===== src/rtl/pc_fetch_if.sv =====
// Fetch-stage signal bundle: hazard/branch/halt controls, instruction memory, IF/ID latch.
// The PC_ALIGN_CHECK_EN macro adds the sticky misalign flag.
interface pc_fetch_if;
  logic        stall_i;
  logic        branch_taken_i;
  logic [31:0] branch_target_i;
  logic        halt_i;
  logic [31:0] instr_i;
  logic [31:0] pc_o;
  logic [31:0] if_id_pc_o;
  logic [31:0] if_id_instr_o;
  logic        if_id_valid_o;
  logic        flush_o;
  logic        halted_o;
`ifdef PC_ALIGN_CHECK_EN
  logic        misalign_o;
`endif

  // Fetch stage side.
  modport master (
    input  stall_i, branch_taken_i, branch_target_i, halt_i, instr_i,
    output pc_o, if_id_pc_o, if_id_instr_o, if_id_valid_o, flush_o, halted_o
`ifdef PC_ALIGN_CHECK_EN
    , output misalign_o
`endif
  );

  // Pipeline / memory side.
  modport slave (
    output stall_i, branch_taken_i, branch_target_i, halt_i, instr_i,
    input  pc_o, if_id_pc_o, if_id_instr_o, if_id_valid_o, flush_o, halted_o
`ifdef PC_ALIGN_CHECK_EN
    , input misalign_o
`endif
  );
endinterface


===== src/rtl/pc_fetch_stage.sv =====
// Instruction fetch stage: PC register, IF/ID latch, branch redirect/squash and halt.
// Optional PC_ALIGN_CHECK_EN forces branch targets word-aligned and flags misalignment.
module pc_fetch_stage #(
  parameter logic [31:0] RESET_PC = 32'h0000_0000,
  parameter int unsigned PC_STEP  = 4
) (
  input logic         clk,
  input logic         rst,
  pc_fetch_if.master  bus
);

  typedef enum logic [1:0] {StRun, StRedir, StHalt} state_e;

  state_e      state_q, state_d;
  logic [31:0] pc_q, pc_d;
  logic [31:0] if_id_pc_q, if_id_pc_d;
  logic [31:0] if_id_instr_q, if_id_instr_d;
  logic        if_id_valid_q, if_id_valid_d;
  logic        halted_q, halted_d;
  logic        flush_c;
  logic [31:0] target_c;
`ifdef PC_ALIGN_CHECK_EN
  logic        misalign_q, misalign_d;
  assign target_c = {bus.branch_target_i[31:2], 2'b00};
`else
  assign target_c = bus.branch_target_i;
`endif

  always_comb begin
    state_d       = state_q;
    pc_d          = pc_q;
    if_id_pc_d    = if_id_pc_q;
    if_id_instr_d = if_id_instr_q;
    if_id_valid_d = if_id_valid_q;
    halted_d      = halted_q;
    flush_c       = 1'b0;
`ifdef PC_ALIGN_CHECK_EN
    misalign_d    = misalign_q;
`endif
    unique case (state_q)
      StRun: begin
        if (bus.branch_taken_i) begin
          pc_d          = target_c;
          if_id_valid_d = 1'b0;
          if_id_instr_d = 32'h0;
          flush_c       = 1'b1;
          state_d       = StRedir;
`ifdef PC_ALIGN_CHECK_EN
          if (bus.branch_target_i[1:0] != 2'b00) misalign_d = 1'b1;
`endif
        end else if (bus.stall_i) begin
          // hold everything
        end else if (bus.halt_i) begin
          if_id_valid_d = 1'b0;
          halted_d      = 1'b1;
          state_d       = StHalt;
        end else begin
          pc_d          = pc_q + 32'(PC_STEP);
          if_id_pc_d    = pc_q;
          if_id_instr_d = bus.instr_i;
          if_id_valid_d = 1'b1;
        end
      end
      // Branch/halt here come from the squashed wrong-path instruction.
      StRedir: begin
        if (!bus.stall_i) begin
          pc_d          = pc_q + 32'(PC_STEP);
          if_id_pc_d    = pc_q;
          if_id_instr_d = bus.instr_i;
          if_id_valid_d = 1'b1;
          state_d       = StRun;
        end
      end
      StHalt: begin
        if_id_valid_d = 1'b0;
        halted_d      = 1'b1;
      end
      default: state_d = StRun;
    endcase
  end

  always_ff @(posedge clk) begin
    if (rst) begin
      state_q       <= StRun;
      pc_q          <= RESET_PC;
      if_id_pc_q    <= 32'h0;
      if_id_instr_q <= 32'h0;
      if_id_valid_q <= 1'b0;
      halted_q      <= 1'b0;
`ifdef PC_ALIGN_CHECK_EN
      misalign_q    <= 1'b0;
`endif
    end else begin
      state_q       <= state_d;
      pc_q          <= pc_d;
      if_id_pc_q    <= if_id_pc_d;
      if_id_instr_q <= if_id_instr_d;
      if_id_valid_q <= if_id_valid_d;
      halted_q      <= halted_d;
`ifdef PC_ALIGN_CHECK_EN
      misalign_q    <= misalign_d;
`endif
    end
  end

  assign bus.pc_o          = pc_q;
  assign bus.if_id_pc_o    = if_id_pc_q;
  assign bus.if_id_instr_o = if_id_instr_q;
  assign bus.if_id_valid_o = if_id_valid_q;
  assign bus.halted_o      = halted_q;
  assign bus.flush_o       = flush_c & ~rst;
`ifdef PC_ALIGN_CHECK_EN
  assign bus.misalign_o    = misalign_q;
`endif

endmodule

===== src/flat_wrapper.sv =====
// flat-port wrapper written by rule: the top's interface ports become plain ports
module pc_fetch_stage_flat 
#(
  parameter logic [31:0] RESET_PC = 32'h0000_0000,
  parameter int unsigned PC_STEP  = 4
)
  (clk, rst, bus_stall_i, bus_branch_taken_i, bus_branch_target_i, bus_halt_i, bus_instr_i, bus_pc_o, bus_if_id_pc_o, bus_if_id_instr_o, bus_if_id_valid_o, bus_flush_o, bus_halted_o);
  pc_fetch_if bus_i ();
  input logic clk;
  input logic rst;
  input wire logic [$bits(bus_i.stall_i)-1:0] bus_stall_i;
  input wire logic [$bits(bus_i.branch_taken_i)-1:0] bus_branch_taken_i;
  input wire logic [$bits(bus_i.branch_target_i)-1:0] bus_branch_target_i;
  input wire logic [$bits(bus_i.halt_i)-1:0] bus_halt_i;
  input wire logic [$bits(bus_i.instr_i)-1:0] bus_instr_i;
  output wire logic [$bits(bus_i.pc_o)-1:0] bus_pc_o;
  output wire logic [$bits(bus_i.if_id_pc_o)-1:0] bus_if_id_pc_o;
  output wire logic [$bits(bus_i.if_id_instr_o)-1:0] bus_if_id_instr_o;
  output wire logic [$bits(bus_i.if_id_valid_o)-1:0] bus_if_id_valid_o;
  output wire logic [$bits(bus_i.flush_o)-1:0] bus_flush_o;
  output wire logic [$bits(bus_i.halted_o)-1:0] bus_halted_o;
  assign bus_i.stall_i = bus_stall_i;
  assign bus_i.branch_taken_i = bus_branch_taken_i;
  assign bus_i.branch_target_i = bus_branch_target_i;
  assign bus_i.halt_i = bus_halt_i;
  assign bus_i.instr_i = bus_instr_i;
  assign bus_pc_o = bus_i.pc_o;
  assign bus_if_id_pc_o = bus_i.if_id_pc_o;
  assign bus_if_id_instr_o = bus_i.if_id_instr_o;
  assign bus_if_id_valid_o = bus_i.if_id_valid_o;
  assign bus_flush_o = bus_i.flush_o;
  assign bus_halted_o = bus_i.halted_o;
  pc_fetch_stage #(.RESET_PC(RESET_PC), .PC_STEP(PC_STEP)) u_core (.clk(clk), .rst(rst), .bus(bus_i));
endmodule

===== config.mk =====
export PLATFORM = ihp-sg13g2
export DESIGN_NAME = pc_fetch_stage_flat
export DESIGN_NICKNAME = d
export VERILOG_FILES = /design/src/rtl/pc_fetch_if.sv /design/src/rtl/pc_fetch_stage.sv /design/src/flat_wrapper.sv
export SDC_FILE = /design/constraint.sdc
export NUM_CORES = 1
export LEC_CHECK = 0
export BUFFER_PORTS_ARGS = -buffer_cell sg13g2_buf_2
export CORE_MARGIN = 20
export CORE_UTILIZATION = 30
export DETAILED_ROUTE_END_ITERATION = 8
export PLACE_DENSITY = 0.62
export SLEW_MARGIN = 20
export SYNTH_ARGS = -nofsm -noshare
export SYNTH_HDL_FRONTEND = slang
export SYNTH_SLANG_ARGS = --single-unit
export TNS_END_PERCENT = 5

===== constraint.sdc =====
create_clock -name clk -period 1.2 [get_ports clk]
set_input_delay 0.24 -clock clk [delete_from_list [all_inputs] [get_ports clk]]
set_output_delay 0.24 -clock clk [all_outputs]
set_load 0.02 [all_outputs]

# ---- Yosys cells after proc, flatten, opt, wreduce, memory -nomap -nowiden
# Index checks and enable logic that the tools add are counted.
# Widths: inputs -> output; s select.
dict set report totals {
  inputBits 69
  register_bits 100
}
dict set report classes {
  add_sub_neg 1
  n_eq_ne 10
  reduce_logical 9
  bitwise 3
  n_mux 31
}
# cell count
set op_table {}
lappend op_table {{$mux 32} 12}
lappend op_table {{$pmux 32 s2} 3}
lappend op_table {{$add 32x3->32 const B} 1}
lappend op_table {{$reduce_and 4->1} 3}
lappend op_table {{$ne 2x2->1 const B} 5}
lappend op_table {{$mux 1} 9}
lappend op_table {{$ne 3x3->1 const B} 3}
lappend op_table {{$mux 2} 4}
lappend op_table {{$pmux 2 s3} 1}
lappend op_table {{$reduce_and 5->1} 1}
lappend op_table {{$reduce_bool 2->1} 2}
lappend op_table {{$pmux 1 s3} 1}
lappend op_table {{$reduce_and 3->1} 1}
lappend op_table {{$reduce_bool 3->1} 1}
lappend op_table {{$eq 2x1->1 const B} 1}
lappend op_table {{$eq 2x2->1 const B} 1}
lappend op_table {{$logic_not 2->1} 1}
lappend op_table {{$not 1->1} 2}
lappend op_table {{$pmux 1 s2} 1}
lappend op_table {{$and 1x1->1} 1}

# ---- Logic depth before layout (Yosys ltp)
# Gate-level depths: netlist of the first run.
dict set report logic_depth {
  word_depth 5
  ltp_mapped 9
  ltp_nobuf 5
}

# ---- Worst setup path after synthesis of the first run
# Ideal clock, no wire load.
dict set report synth_timing {
  path_kind {flip-flop to flip-flop}
  from {reg u_core.pc_q[2] (netlist: u_core.bus.pc_o[2])}
  to {reg u_core.pc_q[28] (netlist: u_core.bus.pc_o[28])}
  n_path_buf 2
  arrival_time_ns 1.201
  required_ns 1.081
  path_slack_ns -0.120
  stages_incl_launch_ff 8
  path_cell_list {dfrbpq_1 -> buf_16 -> and4_1 -> nand4_1 -> buf_4 -> nor4_2 -> mux2_1 -> a21o_1}
}
dict set report synth_via {
  elab_chain_len 5
  elab_cells_between_ends 6
}
# element line
set synth_rtl {}
lappend synth_rtl {{start, declared} pc_fetch_stage.sv:15} ;# logic [31:0] pc_q, pc_d;
lappend synth_rtl {{start signal, assigned} pc_fetch_stage.sv:95} ;# pc_q <= pc_d;
lappend synth_rtl {{$add 32x3->32 (*)} {pc_fetch_stage.sv:58, pc_fetch_stage.sv:67}}
lappend synth_rtl {{$mux 32} pc_fetch_stage.sv:53} ;# end else if (bus.halt_i) begin
lappend synth_rtl {{$mux 32} pc_fetch_stage.sv:51} ;# end else if (bus.stall_i) begin
lappend synth_rtl {{$mux 32} pc_fetch_stage.sv:42} ;# if (bus.branch_taken_i) begin
lappend synth_rtl {{$pmux 32 s2 (*)} pc_fetch_stage.sv:40} ;# unique case (state_q)
# Every way passes the cells marked *; elsewhere a longest branch is shown, timed or not. The select of a mux whose other input is x is not followed.
# A chain may end at the register's enable or synchronous reset.

# ---- Worst setup path in the final report of the first run
dict set report layout_timing {
  from {reg u_core.pc_q[7] (netlist: u_core.bus.pc_o[7])}
  to {reg u_core.pc_q[31] (netlist: u_core.bus.pc_o[31])}
}
# The elaborated chain is that of the path after synthesis.

==> results.json, run 1 <==
{
  "design_power_total_uw": 9270,
  "syn_area_per_cell_sq_um": 16.0,
  "power_frac_seq": 0.524,
  "wl_metal3_mm": 12.3,
  "r2r_cells": 7,
  "cts_tree": "built",
  "grt_pass1_wl_mm": 39.5,
  "syn-instance-count": 629,
  "nets": 1066,
  "place_congestion": 0.560,
  "routed_wl_mm": 26.4,
  "clkPwrFrac": 0.336,
  "ys_ff_latch": 100,
  "h-tree-depth": 4,
  "cts_buffers": 17,
  "rsz0062_at_grt": "true",
  "ys.flop_type": "dfrbpq_1",
  "critPathMaxFanout": 3,
  "drv_fanout": 1,
  "die_h_um": 223,
  "p_leak_uw": 1.23,
  "area_growth_pct": 38.8,
  "dr_wl_metal4_um": 370,
  "grtUsageTotal": 0.0707,
  "cp-end-kind": "register",
  "die_area_sq_um": 49800,
  "portBuffers": 167,
  "drt-pass1-iter-count": 4,
  "setup_tns_ps": 0,
  "cts.sinks": 100,
  "hold_violations": 0,
  "fmax_mhz": 835,
  "finalCritPeriodShare": 0.998,
  "core_area_sq_um": 32500,
  "critical_path_class": "register to register",
  "hold_class": "input pin to register",
  "grt_pass1_vias": 5690,
  "yosysTopAreaCell": "dfrbpq_1",
  "fin_crit_ps": 1200,
  "dpl.hpwl_mm": 21.4,
  "post_synth_instance_area_sq_um": 10100,
  "die_x_um": 223,
  "rows": 47,
  "io_pins": 168,
  "layout_commonest_cell": "buf_2",
  "switching_share": 0.201,
  "grt_max_degree": 17,
  "finClkSkew_ps": 11.4,
  "start_util": 0.310,
  "wire_per_inst_um": 26.2,
  "root_buffer": "buf_8",
  "outcome": "finished with violations",
  "critPathArrivalTime_ps": 1350,
  "viasPerCell": 5.29,
  "power.switching_uw": 1860,
  "synth_top_area_frac": 0.487,
  "antenna_found_initial": 0,
  "final_util": 0.430,
  "relSlewSlack": 0.921,
  "tapCellCount": 0,
  "drtIter0Drc": 183,
  "cp.required_ps": 1350,
  "diodes": 0,
  "vias": 5343,
  "p_int_uw": 7400,
  "wl_metal2_mm": 13.8,
  "mostFrequentLayoutCells": "buf_2 (192), nand2_1 (120), a21oi_1 (106), tiehi (100), buf_1 (91)",
  "clk_pin_slew_ps": 30,
  "ant_nets": 0,
  "pwr-share-comb": 0.140,
  "min_path_cells": 3,
  "violations": "fanout limit",
  "ir_worst_vdd_mv": 20.2,
  "final_layout_size_suffix_gt1_frac": 0.284,
  "crit_path_start_kind": "register",
  "cap_violations": 0,
  "tightest_slew_ps": 198,
  "yosys.cell_types.count": 36,
  "drc": 0,
  "ys_seq_area_frac": 0.487,
  "overflow": 0,
  "power.density_nw_per_um2": 663,
  "clockBufferDepth": 2,
  "setup_viol": 0,
  "final_max_slew_viol_count": 0,
  "yosysWarnings": 1,
  "yosys-top-cells-area": "dfrbpq_1 (49%), a21oi_1 (9.9%), nand2_1 (8.8%)",
  "clk_latency_ps": 300
}
-- state kept, by name, summed over array words and instances, names as in the netlist --
signal                    cells
u_core.bus.if_id_instr_o     32
u_core.bus.if_id_pc_o        32
u_core.state_q                2
u_core.bus.halted_o           1
u_core.bus.if_id_valid_o      1
u_core.bus.pc_o              32
-- layout make-up --
cell class / instances / area (sq um)
clock inverters: 12 / 65.3
repair buffers: 314 / 3120
multi-input cells: 448 / 4280
fillers: 2047 / 18500
flip-flops and latches: 100 / 4920
tie cells: 100 / 726
inverters: 16 / 87.1
clock buffers: 20 / 771
-- worst max-delay path: stages, from the launching register on --
cell and delay [ps]:
dfrbpq_2 190, and4_1 180, nand4_1 90, buf_2 110
buf_2 80, nor4_2 140, a221oi_1 120, a221oi_1 150
-- metrics by stage --
step	std cells	hold slack [ps]	setup slack [ps]	instance area (sq um)
CTS	1007	65.4	-14.0	13800
global placement	975	281	-42.7	12900
global route	1010	62.9	-69.7	14000
finish	1010	111	2.73	14000
detailed placement	975	286	-64.3	12900
floorplan	728	324	-25.9	10800
-- cell usage after synthesis (all sizes together) (12+ instances only) --
library cell    n
nor2           26
nand3          41
nor3           25
mux2           12
nor4           12
buf            64
dfrbpq        100
nand2b         13
a21oi         110
inv            16
o21ai          27
nand2         123
-- logic make-up (layout without fill, tap and decap cells) --
| group | count (synthesis) | count (layout) | synth area share |
|---|---|---|---|
| compound gates | 154 | 154 | 0.145 |
| buf+inv | 80 | 362 | 0.0995 |
| flops | 100 | 100 | 0.487 |
| mux | 12 | 12 | 0.0218 |
| other cells | 1 | 100 | 0.000721 |
| simple gates | 282 | 282 | 0.246 |
-- path summary, 6_finish.rpt --
kind	to	slack, ps	start
worst max-delay path	u_core.bus.pc_o[31]$_SDFFE_PP0P_	3	u_core.bus.pc_o[7]$_SDFFE_PP0P_
worst min-delay path	u_core.bus.pc_o[1]$_SDFFE_PP0P_	110	bus_branch_target_i[1]
worst max register to register	u_core.bus.pc_o[31]$_SDFFE_PP0P_	3	u_core.bus.pc_o[7]$_SDFFE_PP0P_
worst min register to register	u_core.bus.if_id_pc_o[3]$_SDFFE_PP0P_	290	u_core.bus.if_id_pc_o[3]$_SDFFE_PP0P_
-- layer usage --
metal / up-vias / track usage / share of wire
Metal1: 2890 / - / -
Metal2: 2380 / 0.167 / 0.52
Metal3: 69 / 0.120 / 0.46
Metal4: 4 / 0.00125 / 0.014
Metal5: - / 0 / 0.00087
-- power groups by stage --
| stage | registers [uW] | clock network (uW) | logic, uW |
|---|---|---|---|
| after floorplan | 5010 | 0 | 616 |
| after global placement | 4890 | 0 | 1250 |
| after detailed placement | 4900 | 0 | 1250 |
| after CTS | 4860 | 3220 | 1270 |
| after global routing | 4870 | 3340 | 1420 |
| final | 4860 | 3120 | 1300 |
-- what timing repair did --
| item | in CTS | in global routing |
|---|---|---|
| setup buffers | 0 | 3 |
| hold buffers | 0 | 0 |
| pin swaps | 4 | 13 |
| endpoints found under the setup margin | 33 | 72 |
| hold endpoints to repair | 0 | 0 |
| gates resized for setup | 7 | 37 |
Note: power is estimated with default switching activity, not from simulation.
==> run 2, diff against run 1 <==
PLACE_DENSITY = not set   (was 0.62)
PLACE_DENSITY_LB_ADDON = 0.15   (was not set)
==> run 2 against run 1 <==
Effect of this change: the flow finishes with violations (fanout limit, setup timing); setup slack got worse by 40 ps; die area unchanged; count of clock-buffer cells in the layout stayed put; hold slack worse by 3.0 ps; largest power group unchanged; final cell count increased by 0.69%; sequential power hardly changed.
==> results.json, run 2 (synthesis gave the netlist of run 1 again) <==
{
  "die_area_sq_um": 49800,
  "grt_pass1_vias": 5715,
  "critPathMaxFanout": 4,
  "drc": 0,
  "setup_viol": 2,
  "place_congestion": 0.562,
  "cp_num_buf_inv": 2,
  "cp-end-kind": "register",
  "final_cells": 1017,
  "rsz0062_at_grt": "true",
  "die_x_um": 223,
  "cap_violations": 0,
  "layout_commonest_cell": "buf_2",
  "critical_path_class": "register to register",
  "clk_pin_slew_ps": 30,
  "diodes": 0,
  "min_path_cells": 3,
  "r2r_start": "u_core.bus.pc_o[2]$_SDFFE_PP0P_",
  "r2r_slack_ps": -40,
  "grt_pass1_wl_mm": 39.4,
  "ir_worst_vdd_mv": 11.7,
  "final_layout_size_suffix_gt1_frac": 0.293,
  "vias": 5347,
  "dpl.hpwl_mm": 21.5,
  "relSlewSlack": 0.924,
  "dp.cells": 973,
  "io_pins": 168,
  "hold_violations": 0,
  "critPathLaunch": "u_core.bus.pc_o[2]$_SDFFE_PP0P_",
  "outcome": "finished with violations",
  "clk_latency_ps": 300,
  "min_from": "bus_branch_target_i[1]",
  "die_h_um": 223,
  "cp_cell_sequence": "and4_1 > nand4_1 > buf_4 > nor4_2 > buf_2 > a221oi_1 > a221oi_1",
  "ant_nets": 0,
  "cts_buffers": 17,
  "finClkSkew_ps": 3.13,
  "fin_crit_ps": 1240,
  "setup_slack_ps": -37.4,
  "r2r_cells": 7,
  "hold_buffers": 0,
  "critPathArrivalTime_ps": 1390,
  "violations": "fanout limit, setup timing",
  "tightest_slew_ps": 190,
  "cts.sinks": 100,
  "nets": 1073,
  "fill_cells": 2058,
  "mostFrequentLayoutCells": "buf_2 (196), nand2_1 (120), a21oi_1 (104), tiehi (100), dfrbpq_1 (89)",
  "cp.required_ps": 1350,
  "viasPerCell": 5.26,
  "overflow": 0,
  "finalCritPeriodShare": 1.03,
  "crit_slowest_cell": "dfrbpq_2",
  "cp_top_family": "simple AND/OR/NAND/NOR gates",
  "final_util": 0.435,
  "final_max_slew_viol_count": 0,
  "drtIter0Drc": 181,
  "p_leak_uw": 1.22,
  "grt_max_degree": 17,
  "power.density_nw_per_um2": 658,
  "antenna_found_initial": 0,
  "routed_wl_mm": 26.9,
  "h-tree-depth": 4,
  "area_growth_pct": 40.3,
  "crit_path_start_kind": "register",
  "grtUsageTotal": 0.0713,
  "drv_fanout": 1,
  "tapCellCount": 0,
  "r2r-end": "u_core.bus.pc_o[31]$_SDFFE_PP0P_",
  "fmax_mhz": 808,
  "hold_class": "input pin to register",
  "min_to": "u_core.bus.pc_o[1]$_SDFFE_PP0P_",
  "rows": 47,
  "critPathMaxStageDelay_ps": 190,
  "clockBufferDepth": 2,
  "start_util": 0.310,
  "root_buffer": "buf_8",
  "drt-pass1-iter-count": 4,
  "wire_per_inst_um": 26.4,
  "cts_tree": "built",
  "core_area_sq_um": 32500,
  "portBuffers": 167,
  "cp_common_cell": "a221oi_1"
}
==> run 2: what timing repair did <==
item	4_1_cts	5_1_grt
setup endpoints to repair	8	66
resized for setup	8	33
setup buffers	2	10
pin swaps	7	16
==> run 2: cell type report <==
| class | count | area (sq um) | area share |
|---|---|---|---|
| flip-flops and latches | 100 | 4920 | 0.348 |
| multi-input cells | 448 | 4280 | 0.303 |
| repair buffers | 321 | 3270 | 0.232 |
| clock buffers | 20 | 771 | 0.0546 |
| tie cells | 100 | 726 | 0.0514 |
| inverters | 16 | 87.1 | 0.00617 |
| clock inverters | 12 | 65.3 | 0.00463 |
==> run 2: where the power goes <==
part | switching [uW] | internal [uW] | total [uW]
combinational | 731 | 593 | 1320
sequential | 76.6 | 4780 | 4850
clock | 1060 | 2060 | 3120
total | 1870 | 7430 | 9290
==> run 2: per-stage QoR <==
step / instance area, sq um / power [uW] / hold slack [ps] / TNS, ps / setup slack, ps
6_report: 14100 / 9290 / 108 / -58.4 / -37.4
5_1_grt: 14100 / 9660 / 80.0 / -632 / -96.0
3_5_place_dp: 13000 / 6190 / 283 / -1210 / -66.9
3_3_place_gp: 13000 / 6190 / 280 / -273 / -72.9
2_1_floorplan: 10800 / 5620 / 324 / -51.0 / -25.9
4_1_cts: 13900 / 9360 / 82.4 / -31.0 / -12.8
==> run 2: how the worst max path moves through the flow <==
| stage | cells after the start | end | slack [ps] |
|---|---|---|---|
| after floorplan | 7 | u_core.bus.pc_o[28]$_SDFFE_PP0P_ | -30 |
| after global routing | 7 | u_core.bus.pc_o[31]$_SDFFE_PP0P_ | -100 |
| after detailed placement | 8 | u_core.bus.pc_o[14]$_SDFFE_PP0P_ | -70 |
| final | 7 | u_core.bus.pc_o[31]$_SDFFE_PP0P_ | -40 |
| after CTS | 5 | u_core.bus.pc_o[31]$_SDFFE_PP0P_ | -10 |
| after global placement | 8 | u_core.bus.pc_o[14]$_SDFFE_PP0P_ | -70 |
==> run 2: layer usage <==
layer   track usage  routed length (um)
Metal3        0.126               13000
Metal2        0.163               13600
Metal5            0                   0
Metal4            0                 236
==> run 2: worst reg2reg max path, stage by stage (launching register included) <==
cell and delay [ps]:
dfrbpq_2 190, and4_1 170, nand4_1 100, buf_4 110, nor4_2 140, buf_2 130
a221oi_1 80, a221oi_1 170
==> run 3, diff against run 2 <==
CELL_PAD_IN_SITES_DETAIL_PLACEMENT = 0   (was not set)
CELL_PAD_IN_SITES_GLOBAL_PLACEMENT = 1   (was not set)
==> run 3 against run 2 <==
Effect of this change: the run still ends with fanout limit, setup timing unresolved; count of clock-buffer cells in the layout down 1; critical endpoint is now u_core.bus.pc_o[24]$_SDFFE_PP0P_; design area down 1.3%; largest power group unchanged; clock power about the same; first-iteration DRC count up 20%; largest cell class unchanged; clock skew up 2.2 ps; sequential cell count unchanged; combinational power down 4%; sequential share of layout area up 0.46 points; setup slack better by 6.9 ps; critical path type unchanged.
==> results.json, run 3 (synthesis gave the netlist of run 1 again) <==
{
  "r2r_slack_ps": -30,
  "design_power_total_uw": 9230,
  "fill_cells": 2078,
  "r2r-end": "u_core.bus.pc_o[24]$_SDFFE_PP0P_",
  "dpl_worst_slack_ps": -114,
  "cp_num_buf_inv": 2,
  "dpl.hpwl_mm": 22.1,
  "start_util": 0.310,
  "hold_violations": 0,
  "relSlewSlack": 0.922,
  "ant_nets": 0,
  "grt_max_degree": 17,
  "switching_share": 0.201,
  "cap_violations": 0,
  "nets": 1077,
  "setup_slack_ps": -30.5,
  "grt_pass1_vias": 5756,
  "p_int_uw": 7370,
  "vias": 5406,
  "cp-end-kind": "register",
  "wl_metal3_mm": 12.3,
  "p_leak_uw": 1.23,
  "clk_pin_slew_ps": 30,
  "h-tree-depth": 4,
  "pwr-share-comb": 0.137,
  "critical_path_class": "register to register",
  "die_h_um": 223,
  "dr_wl_metal4_um": 478,
  "wl_metal2_mm": 14.3,
  "setup_tns_ps": -41.2,
  "routed_wl_mm": 27.1,
  "cp_common_cell": "buf_2",
  "rsz0062_at_grt": "true",
  "r2r_cells": 7,
  "die_x_um": 223,
  "rows": 47,
  "clockBufferDepth": 2,
  "critPathArrivalTime_ps": 1410,
  "root_buffer": "buf_8",
  "layout_commonest_cell": "buf_2",
  "crit_path_start_kind": "register",
  "grtUsageTotal": 0.0730,
  "r2r_start": "u_core.bus.pc_o[7]$_SDFFE_PP0P_",
  "hold_class": "input pin to register",
  "violations": "fanout limit, setup timing",
  "drt-pass1-iter-count": 4,
  "clk_latency_ps": 300,
  "cts.sinks": 100,
  "tightest_slew_ps": 196,
  "core_area_sq_um": 32500,
  "mostFrequentLayoutCells": "buf_2 (195), nand2_1 (122), a21oi_1 (107), tiehi (100), buf_1 (99)",
  "path_depth": 7,
  "drc": 0,
  "cp_top_family": "simple AND/OR/NAND/NOR gates",
  "critPathMaxFanout": 3,
  "critPathLaunch": "u_core.bus.pc_o[7]$_SDFFE_PP0P_",
  "tapCellCount": 0,
  "finClkSkew_ps": 5.33,
  "portBuffers": 167,
  "power_frac_seq": 0.527,
  "final_util": 0.429,
  "setup_viol": 2,
  "crit_path_end": "u_core.bus.pc_o[24]$_SDFFE_PP0P_",
  "crit_slowest_cell": "and4_1",
  "wire_per_inst_um": 26.6,
  "ir_worst_vdd_mv": 10.7,
  "power.density_nw_per_um2": 662,
  "power.switching_uw": 1860,
  "clkPwrFrac": 0.336,
  "area_growth_pct": 38.4,
  "grt_pass1_wl_mm": 40.7,
  "drv_fanout": 1,
  "viasPerCell": 5.30,
  "cp.required_ps": 1380,
  "die_area_sq_um": 49800,
  "cts_buffers": 17,
  "final_layout_size_suffix_gt1_frac": 0.280,
  "fmax_mhz": 813,
  "finalCritPeriodShare": 1.03,
  "cp_cell_sequence": "buf_2 > nand3_1 > buf_2 > nor2_1 > and4_1 > mux2_1 > a21oi_1",
  "diodes": 0,
  "overflow": 0,
  "critPathMaxStageDelay_ps": 230,
  "cts_tree": "built",
  "drtIter0Drc": 218,
  "place_congestion": 0.565,
  "final_max_slew_viol_count": 0,
  "outcome": "finished with violations",
  "fin_crit_ps": 1230,
  "antenna_found_initial": 0,
  "io_pins": 168
}
run 3: routing by layer:
| layer | GRT usage | part of all wire | up-vias |
|---|---|---|---|
| Metal1 | - | - | 2900 |
| Metal2 | 0.178 | 0.53 | 2426 |
| Metal3 | 0.119 | 0.45 | 80 |
| Metal4 | 0.00160 | 0.018 | 0 |
| Metal5 | 0 | 0 | - |
run 3: what timing repair did:
item,CTS,global route
pin swaps,5,16
gates resized for setup,9,30
hold buffers,0,0
endpoints found under the setup margin,14,93
setup buffers,0,8
endpoints found under the hold margin,0,0
run 3: worst min-delay path by stage:
stage                                                 from                                         to  slack [ps]  depth (start not counted)
finish                              bus_branch_target_i[1]            u_core.bus.pc_o[1]$_SDFFE_PP0P_         110                          3
global route                               bus_instr_i[14]  u_core.bus.if_id_instr_o[14]$_SDFFE_PP0P_          90                          3
CTS                                 bus_branch_target_i[1]            u_core.bus.pc_o[1]$_SDFFE_PP0P_          90                          3
detailed placement  u_core.bus.if_id_pc_o[10]$_SDFFE_PP0P_     u_core.bus.if_id_pc_o[10]$_SDFFE_PP0P_         290                          2
floorplan                  u_core.bus.pc_o[9]$_SDFFE_PP0P_            u_core.bus.pc_o[9]$_SDFFE_PP0P_         320                          2
global placement          u_core.bus.halted_o$_SDFFE_PP0P_           u_core.bus.halted_o$_SDFFE_PP0P_         280                          2
run 3: through the flow:
step	hold slack, ps	std cells	instance area [sq um]
after global routing	88.2	1020	13900
after global placement	280	981	12900
after CTS	90.3	1012	13700
after floorplan	324	728	10800
final	109	1020	13900
after detailed placement	285	981	12900
run 3: layout make-up:
class | instances | area (sq um) | share of cell area
sequential | 100 | 4920 | 0.353
multi-input combinational | 448 | 4270 | 0.306
timing repair buffer | 325 | 3110 | 0.223
clock buffer | 19 | 764 | 0.0548
tie | 100 | 726 | 0.0521
inverter | 16 | 87.1 | 0.00625
clock inverter | 12 | 65.3 | 0.00469
run 3: tightest hold or removal path, cell delays in order:
cell     delay (ps)
buf_2            60
nand2_1          30
a21oi_1          50
run 3: power groups by stage:
stage	Clock (uW)	Sequential, uW	Combinational [uW]
floorplan	0	5010	616
global placement	0	4890	1220
detailed placement	0	4900	1230
CTS	3190	4860	1240
global route	3340	4880	1400
finish	3100	4860	1270
